$ cat src/rtl/t1_sim_watchdog_pkg.sv
// Shared types and helpers for the simulation watchdog.
// Counters wider than MAX_CNT_W are not supported by the helpers below.
package t1_sim_watchdog_pkg;

    typedef enum logic [2:0] {
        CFG   = 3'd0,
        RUN   = 3'd1,
        DRAIN = 3'd2,
        DONE  = 3'd3,
        FAIL  = 3'd4
    } state_e;

    typedef enum logic [1:0] {
        CAUSE_NONE    = 2'd0,
        CAUSE_WDOG    = 2'd1,
        CAUSE_GLOBAL  = 2'd2,
        CAUSE_IDLE_TO = 2'd3
    } cause_e;

    localparam int unsigned MAX_CNT_W = 64;

    // Increment v, holding at the all-ones value of a w-bit counter.
    function automatic logic [MAX_CNT_W-1:0] sat_inc(input logic [MAX_CNT_W-1:0] v,
                                                     input int unsigned          w);
        logic [MAX_CNT_W:0]   one_sh;
        logic [MAX_CNT_W-1:0] mask;
        one_sh = (MAX_CNT_W+1)'(1) << w;
        mask   = MAX_CNT_W'(one_sh - (MAX_CNT_W+1)'(1));
        return (v == mask) ? v : v + MAX_CNT_W'(1);
    endfunction

    function automatic logic in_window(input logic [MAX_CNT_W-1:0] cyc,
                                       input logic [MAX_CNT_W-1:0] start,
                                       input logic [MAX_CNT_W-1:0] stop);
        return (cyc >= start) && ((stop == '0) || (cyc < stop));
    endfunction

endpackage

$ cat src/rtl/t1_sim_watchdog_ch.sv
// One progress channel: counts consecutive unkicked active RUN cycles
// and flags expiry on the edge that would reach the timeout.
module t1_sim_watchdog_ch
    import t1_sim_watchdog_pkg::*;
#(
    parameter int unsigned CNT_W = 64
) (
    input  logic             clock,
    input  logic             reset,
    input  logic             run_i,
    input  logic             active_i,
    input  logic             kick_i,
    input  logic [CNT_W-1:0] timeout_i,
    output logic             expire_o
);

    logic [CNT_W-1:0] cnt_q, cnt_d;
    logic [CNT_W:0]   cnt_p1;

    assign cnt_p1 = {1'b0, cnt_q} + (CNT_W+1)'(1);

    always_comb begin
        cnt_d = cnt_q;
        if (run_i) begin
            if (kick_i || !active_i) cnt_d = '0;
            else                     cnt_d = CNT_W'(sat_inc(MAX_CNT_W'(cnt_q), CNT_W));
        end
    end

    always_ff @(posedge clock or posedge reset) begin
        if (reset) cnt_q <= '0;
        else       cnt_q <= cnt_d;
    end

    assign expire_o = run_i && active_i && !kick_i && (timeout_i != '0) &&
                      (cnt_p1 >= {1'b0, timeout_i});

endmodule

$ cat src/rtl/t1_sim_watchdog.sv
// Simulation-control watchdog: per-channel progress timeouts, global cycle
// limit, quit/idle drain handshake and waveform dump window.
module t1_sim_watchdog
    import t1_sim_watchdog_pkg::*;
#(
    parameter int unsigned NUM_CH = 4,
    parameter int unsigned CNT_W  = 64,
    localparam int unsigned CH_W  = (NUM_CH > 1) ? $clog2(NUM_CH) : 1
) (
    input  logic              clock,
    input  logic              reset,
    input  logic              cfg_valid,
    input  logic [CNT_W-1:0]  cfg_global_timeout,
    input  logic [CNT_W-1:0]  cfg_ch_timeout,
    input  logic [CNT_W-1:0]  cfg_quit_timeout,
    input  logic [CNT_W-1:0]  cfg_dump_start,
    input  logic [CNT_W-1:0]  cfg_dump_end,
    input  logic [NUM_CH-1:0] ch_active,
    input  logic [NUM_CH-1:0] ch_kick,
    input  logic              quit_req,
    input  logic              idle,
    output logic [CNT_W-1:0]  cycle,
    output logic              running,
    output logic              finish,
    output logic              fatal,
    output logic [1:0]        fatal_cause,
    output logic [CH_W-1:0]   fatal_ch,
    output logic              dump_en
);

    state_e           state_q, state_d;
    cause_e           cause_q, cause_d;
    logic [CH_W-1:0]  fch_q, fch_d;
    logic [CNT_W-1:0] cycle_q, cycle_d;
    logic [CNT_W-1:0] dcnt_q, dcnt_d;
    logic             dump_q, dump_d;

    logic [CNT_W-1:0] cfg_global_q, cfg_ch_q, cfg_quit_q, cfg_dstart_q, cfg_dend_q;
    logic             cfg_ld;

    logic [NUM_CH-1:0] expire;
    logic              wd_hit;
    logic [CH_W-1:0]   wd_ch;
    logic [CNT_W-1:0]  next_cycle;
    logic [CNT_W:0]    cycle_p1, dcnt_p1;
    logic              glob_hit, idle_to_hit, in_run;

    assign in_run = (state_q == RUN);

    for (genvar g = 0; g < NUM_CH; g++) begin : g_ch
        t1_sim_watchdog_ch #(.CNT_W(CNT_W)) u_ch (
            .clock     (clock),
            .reset     (reset),
            .run_i     (in_run),
            .active_i  (ch_active[g]),
            .kick_i    (ch_kick[g]),
            .timeout_i (cfg_ch_q),
            .expire_o  (expire[g])
        );
    end

    // Descending scan so the lowest expiring channel wins.
    always_comb begin
        wd_hit = |expire;
        wd_ch  = '0;
        for (int i = NUM_CH - 1; i >= 0; i--) begin
            if (expire[i]) wd_ch = CH_W'(i);
        end
    end

    assign next_cycle  = CNT_W'(sat_inc(MAX_CNT_W'(cycle_q), CNT_W));
    assign cycle_p1    = {1'b0, cycle_q} + (CNT_W+1)'(1);
    assign dcnt_p1     = {1'b0, dcnt_q} + (CNT_W+1)'(1);
    assign glob_hit    = (cfg_global_q != '0) && (cycle_p1 == {1'b0, cfg_global_q});
    assign idle_to_hit = (cfg_quit_q != '0) && (dcnt_p1 >= {1'b0, cfg_quit_q});
    assign cfg_ld      = (state_q == CFG) && cfg_valid;

    always_comb begin
        state_d = state_q;
        cause_d = cause_q;
        fch_d   = fch_q;
        cycle_d = cycle_q;
        dcnt_d  = dcnt_q;
        unique case (state_q)
            CFG: begin
                if (cfg_valid) state_d = RUN;
            end
            RUN: begin
                cycle_d = next_cycle;
                if (wd_hit) begin
                    state_d = FAIL;
                    cause_d = CAUSE_WDOG;
                    fch_d   = wd_ch;
                end else if (glob_hit) begin
                    state_d = FAIL;
                    cause_d = CAUSE_GLOBAL;
                end else if (quit_req) begin
                    state_d = idle ? DONE : DRAIN;
                    dcnt_d  = '0;
                end
            end
            DRAIN: begin
                cycle_d = next_cycle;
                if (idle) begin
                    state_d = DONE;
                end else begin
                    dcnt_d = CNT_W'(sat_inc(MAX_CNT_W'(dcnt_q), CNT_W));
                    if (glob_hit) begin
                        state_d = FAIL;
                        cause_d = CAUSE_GLOBAL;
                    end else if (idle_to_hit) begin
                        state_d = FAIL;
                        cause_d = CAUSE_IDLE_TO;
                    end
                end
            end
            default: ;
        endcase
    end

    // On the CFG->RUN edge the window uses the values being latched.
    always_comb begin
        dump_d = 1'b0;
        if (state_d == RUN || state_d == DRAIN) begin
            if (state_q == CFG)
                dump_d = in_window(MAX_CNT_W'(cycle_d), MAX_CNT_W'(cfg_dump_start),
                                   MAX_CNT_W'(cfg_dump_end));
            else
                dump_d = in_window(MAX_CNT_W'(cycle_d), MAX_CNT_W'(cfg_dstart_q),
                                   MAX_CNT_W'(cfg_dend_q));
        end
    end

    always_ff @(posedge clock or posedge reset) begin
        if (reset) begin
            state_q      <= CFG;
            cause_q      <= CAUSE_NONE;
            fch_q        <= '0;
            cycle_q      <= '0;
            dcnt_q       <= '0;
            dump_q       <= 1'b0;
            cfg_global_q <= '0;
            cfg_ch_q     <= '0;
            cfg_quit_q   <= '0;
            cfg_dstart_q <= '0;
            cfg_dend_q   <= '0;
        end else begin
            state_q <= state_d;
            cause_q <= cause_d;
            fch_q   <= fch_d;
            cycle_q <= cycle_d;
            dcnt_q  <= dcnt_d;
            dump_q  <= dump_d;
            if (cfg_ld) begin
                cfg_global_q <= cfg_global_timeout;
                cfg_ch_q     <= cfg_ch_timeout;
                cfg_quit_q   <= cfg_quit_timeout;
                cfg_dstart_q <= cfg_dump_start;
                cfg_dend_q   <= cfg_dump_end;
            end
        end
    end

    assign cycle       = cycle_q;
    assign running     = (state_q == RUN) || (state_q == DRAIN);
    assign finish      = (state_q == DONE);
    assign fatal       = (state_q == FAIL);
    assign fatal_cause = cause_q;
    assign fatal_ch    = fch_q;
    assign dump_en     = dump_q;

endmodule

$ cat config.mk
export PLATFORM = asap7
export DESIGN_NAME = t1_sim_watchdog
export DESIGN_NICKNAME = d
export VERILOG_FILES = /design/src/rtl/t1_sim_watchdog_pkg.sv /design/src/rtl/t1_sim_watchdog_ch.sv /design/src/rtl/t1_sim_watchdog.sv
export SDC_FILE = /design/constraint.sdc
export NUM_CORES = 2
export LEC_CHECK = 0
export BUFFER_PORTS_ARGS = -buffer_cell BUFx2_ASAP7_75t_R
export CELL_PAD_IN_SITES_DETAIL_PLACEMENT = 1
export CELL_PAD_IN_SITES_GLOBAL_PLACEMENT = 2
export CORE_MARGIN = 1
export CORE_UTILIZATION = 45
export CORNER = BC
export DETAILED_ROUTE_END_ITERATION = 16
export PLACE_DENSITY = 0.93
export SLEW_MARGIN = 10
export SYNTH_ARGS = -nofsm -noshare
export SYNTH_HDL_FRONTEND = slang
export SYNTH_HIERARCHICAL = 1
export SYNTH_MINIMUM_KEEP_SIZE = 0
export SYNTH_SLANG_ARGS = --single-unit
$ cat constraint.sdc
# times in ps, capacitances in fF
create_clock -name clock -period 1711 [get_ports clock]
set_input_delay 171.1 -clock clock [delete_from_list [all_inputs] [get_ports clock]]
set_output_delay 171.1 -clock clock [all_outputs]
set_load 5 [all_outputs]
==> results.yml <==
global_routing:
  grt_pass1_vias: 66400
  gr-usage-all-layers: 0.144
  overflow: 0
  grt_max_degree: 127
  grt_pass1_wl_mm: 40.0
logic_synthesis:
  synthArstFlopShare: 1.00
  ys_seq_elements: 712
  synthCells: 6982
  synthFlopType: "DFFASRHQNx1"
  synthesis.area_um2: 912
  yosys_warnings: 36
  synth_cell_types: 51
  synth.avg_cell_area_um2: 0.131
  yosysSeqAreaShare: 0.296
outcome:
  status: "finished clean"
routing:
  detail_route.wl_per_cell_um: 3.40
  dr.pass1.iters: 6
  drcViolationCount: 0
  ant_nets: 0
  drtIter0Drc: 2197
  via_count: 74700
  routed_via_density: 9.14
  wl_mm: 27.8
placement:
  place_area_um2: 950
  port_buffers: 404
  dpl.hpwl_mm: 20.1
  place_congestion: 0.628
  dp.cells: 8084
  pre_cts_slack_ps: 979
timing:
  slew-limit-headroom: 0.100
  fin_hold_ws_ps: 41.0
  hold_violations: 0
  tightest_slew_ps: 288
  setup_viol_count_final: 0
  finalMaxSlewViolations: 0
  tns_ps: 0
  finalCriticalPeriod_ps: 765
  finalCritPeriodShare: 0.447
  fin_ws_ps: 946
  fin_skew_ps: 10.8
  rsz0062_at_grt: "no"
  max_freq_mhz: 1310
cells_and_area:
  drive_above_1_share: 0.325
  final_cell_area_um2: 975
  fin_util: 0.484
  syn_to_final_growth_pct: 6.97
  finalNetCount: 8050
  antennaDiodeCount: 0
  instances_no_fill: 8166
clock_tree:
  cts_inserted_buffers: 44
  postCtsSetupBuffers: 0
  htree_levels: 2
  clk_latency_ps: 80
  cts_tree: "built"
  cts_resized: 0
  root_buffer: "BUFx16f"
  cts_buffer_depth: 3
  postCtsHoldBufs: 0
  clkSinkCount: 712
  path_clk_slew_ps: 14
critical_path:
  cp_max_fo: 42
  timing.rr.start: "g_ch[0].u_ch/cnt_q[1]"
  rrSetupSlack_ps: 946
  path_class: "reg2reg"
  reg2reg_depth: 17
  required_ps: 1779
  endpoint_kind: "flop"
  critPathArrivalTime_ps: 833
  r2r_end: "dcnt_q[56]"
  worstSetupStartpointType: "flop"
die:
  boundaryPins: 405
  die-area_mm2: 0.00221
  rows: 166
  dieHeight_um: 47.0
  core_mm2: 0.00202
  die_x_um: 47.0
  start_util: 0.452
pwr:
  max-vdd-ir-drop_uv: 1080
  power_density_mw_per_mm2: 1220
  power.total_mw: 1.19
  p_leak_nw: 663
worst_hold_path:
  holdPathEnd: "g_ch[3].u_ch/cnt_q[46]"
  min_path_type: "reg2reg"
  min_from: "g_ch[3].u_ch/cnt_q[46]"
  whs_path_depth: 1
job:
  cap_violations: 0
-- cell usage after synthesis (83+ instances only) --
library cell | n | area (um^2)
DFFASRHQNx1 | 712 | 270
OA21x2 | 635 | 64.8
INVx1 | 595 | 26.0
AO21x1 | 545 | 47.7
NAND2x1 | 445 | 38.9
OR3x1 | 395 | 34.6
BUFx2 | 349 | 25.4
XNOR2x2 | 338 | 54.2
OR4x1 | 296 | 30.2
OR2x2 | 242 | 21.2
AND3x1 | 219 | 19.2
OAI21x1 | 211 | 24.6
AND2x2 | 191 | 16.7
NOR2x1 | 186 | 16.3
OA211x2 | 159 | 18.5
XOR2x2 | 156 | 25.0
OAI22x1 | 138 | 20.1
AND4x1 | 132 | 13.5
OR5x1 | 113 | 13.2
AOI21x1 | 106 | 12.4
MAJx2 | 96 | 12.6
AO32x1 | 83 | 9.68
-- metal layers --
layer / GRT usage / up-vias / wire length (um) / part of all wire
M7: 0.000424 / - / 10 / 0.00036
M6: 0.000307 / 8 / 28 / 0.0010
M5: 0.0303 / 30 / 895 / 0.032
M4: 0.0408 / 564 / 3240 / 0.12
M3: 0.298 / 5297 / 13700 / 0.49
M2: 0.330 / 42800 / 9860 / 0.35
M1: - / 26000 / - / -
-- sequential cells by signal (all words and copies together) (netlist names) --
signal,count
cfg_ch_q,64
cfg_dend_q,64
cfg_dstart_q,64
cfg_global_q,64
cfg_quit_q,64
cycle,64
dcnt_q,64
dump_en,1
fatal_cause,2
fatal_ch,2
g_ch.u_ch/cnt_q,256
state_q,3
-- worst max path at each step --
stage / end / depth (start not counted) / from
floorplan: cfg_ch_q[0] / 1 / reset
global placement: dcnt_q[32] / 17 / g_ch[1].u_ch/cnt_q[0]
detailed placement: dcnt_q[32] / 17 / g_ch[1].u_ch/cnt_q[1]
CTS: dcnt_q[32] / 17 / g_ch[3].u_ch/cnt_q[1]
global route: dcnt_q[56] / 17 / g_ch[3].u_ch/cnt_q[1]
finish: dcnt_q[56] / 17 / g_ch[0].u_ch/cnt_q[1]
-- cell type report --
class                           count  area (um^2)
Fill cell                       13300         1040
Multi-Input combinational cell   5215          579
Sequential cell                   712          270
Timing Repair Buffer              432         32.7
Tie cell                          712         31.1
Inverter                          599         26.4
Clock buffer                       64         22.5
Tap cell                          416         12.1
Clock inverter                     16         1.84
-- cell usage in the layout (no fill, tap or decap), types with 80 or more instances in the layout --
cell type / instances
OA21x2: 635
OR2x2: 242
AND3x1: 218
OA211x2: 159
INVx1: 589
OR3x1: 395
XOR2x2: 156
BUFx2: 407
AO21x1: 545
OAI22x1: 138
AND2x2: 191
AND4x1: 132
MAJx2: 96
NAND2x1: 444
NOR3x1: 80
OR4x1: 296
AO32x1: 83
DFFASRHQNx1: 712
XNOR2x2: 338
NOR2x1: 186
AOI21x1: 106
OR5x1: 113
OAI21x1: 211
TIEHIx1: 712
-- power breakdown --
group | switching [mW] | leakage [nW] | internal (mW) | total (mW)
logic | 0.0501 | 555 | 0.0224 | 0.0731
registers | 0 | 84.0 | 0.458 | 0.458
clock network | 0.259 | 24.4 | 0.400 | 0.658
total | 0.309 | 663 | 0.880 | 1.19
-- logic make-up (layout without fill, tap and decap cells) --
| kind of cell | after synthesis | in the layout | share of synthesized area |
|---|---|---|---|
| xor gates and xnor gates | 514 | 514 | 0.0907 |
| buffers and inverters | 1050 | 1111 | 0.0692 |
| AOI/OAI and AO/OA | 2196 | 2196 | 0.277 |
| DFF | 712 | 712 | 0.296 |
| and+or+nand+nor | 2408 | 2408 | 0.253 |
| adders and majority gates | 97 | 97 | 0.0140 |
| other | 5 | 712 | 0.000240 |
-- critical path, cell delays in order (launching register included) --
cell	delay, ps
DFFASRHQNx1	67
OR4x1	62
OR3x1	86
OR4x2	79
OR4x2	44
XNOR2x1	21
OA21x2	20
OA21x2	17
OA211x2	24
OA211x2	30
OAI22x1	18
OR4x1	28
INVx1	19
AO31x2	23
NAND3x2	54
NOR2x1	60
AND3x1	26
AO21x1	16
No activity file was read; power rests on OpenSTA's default activity.
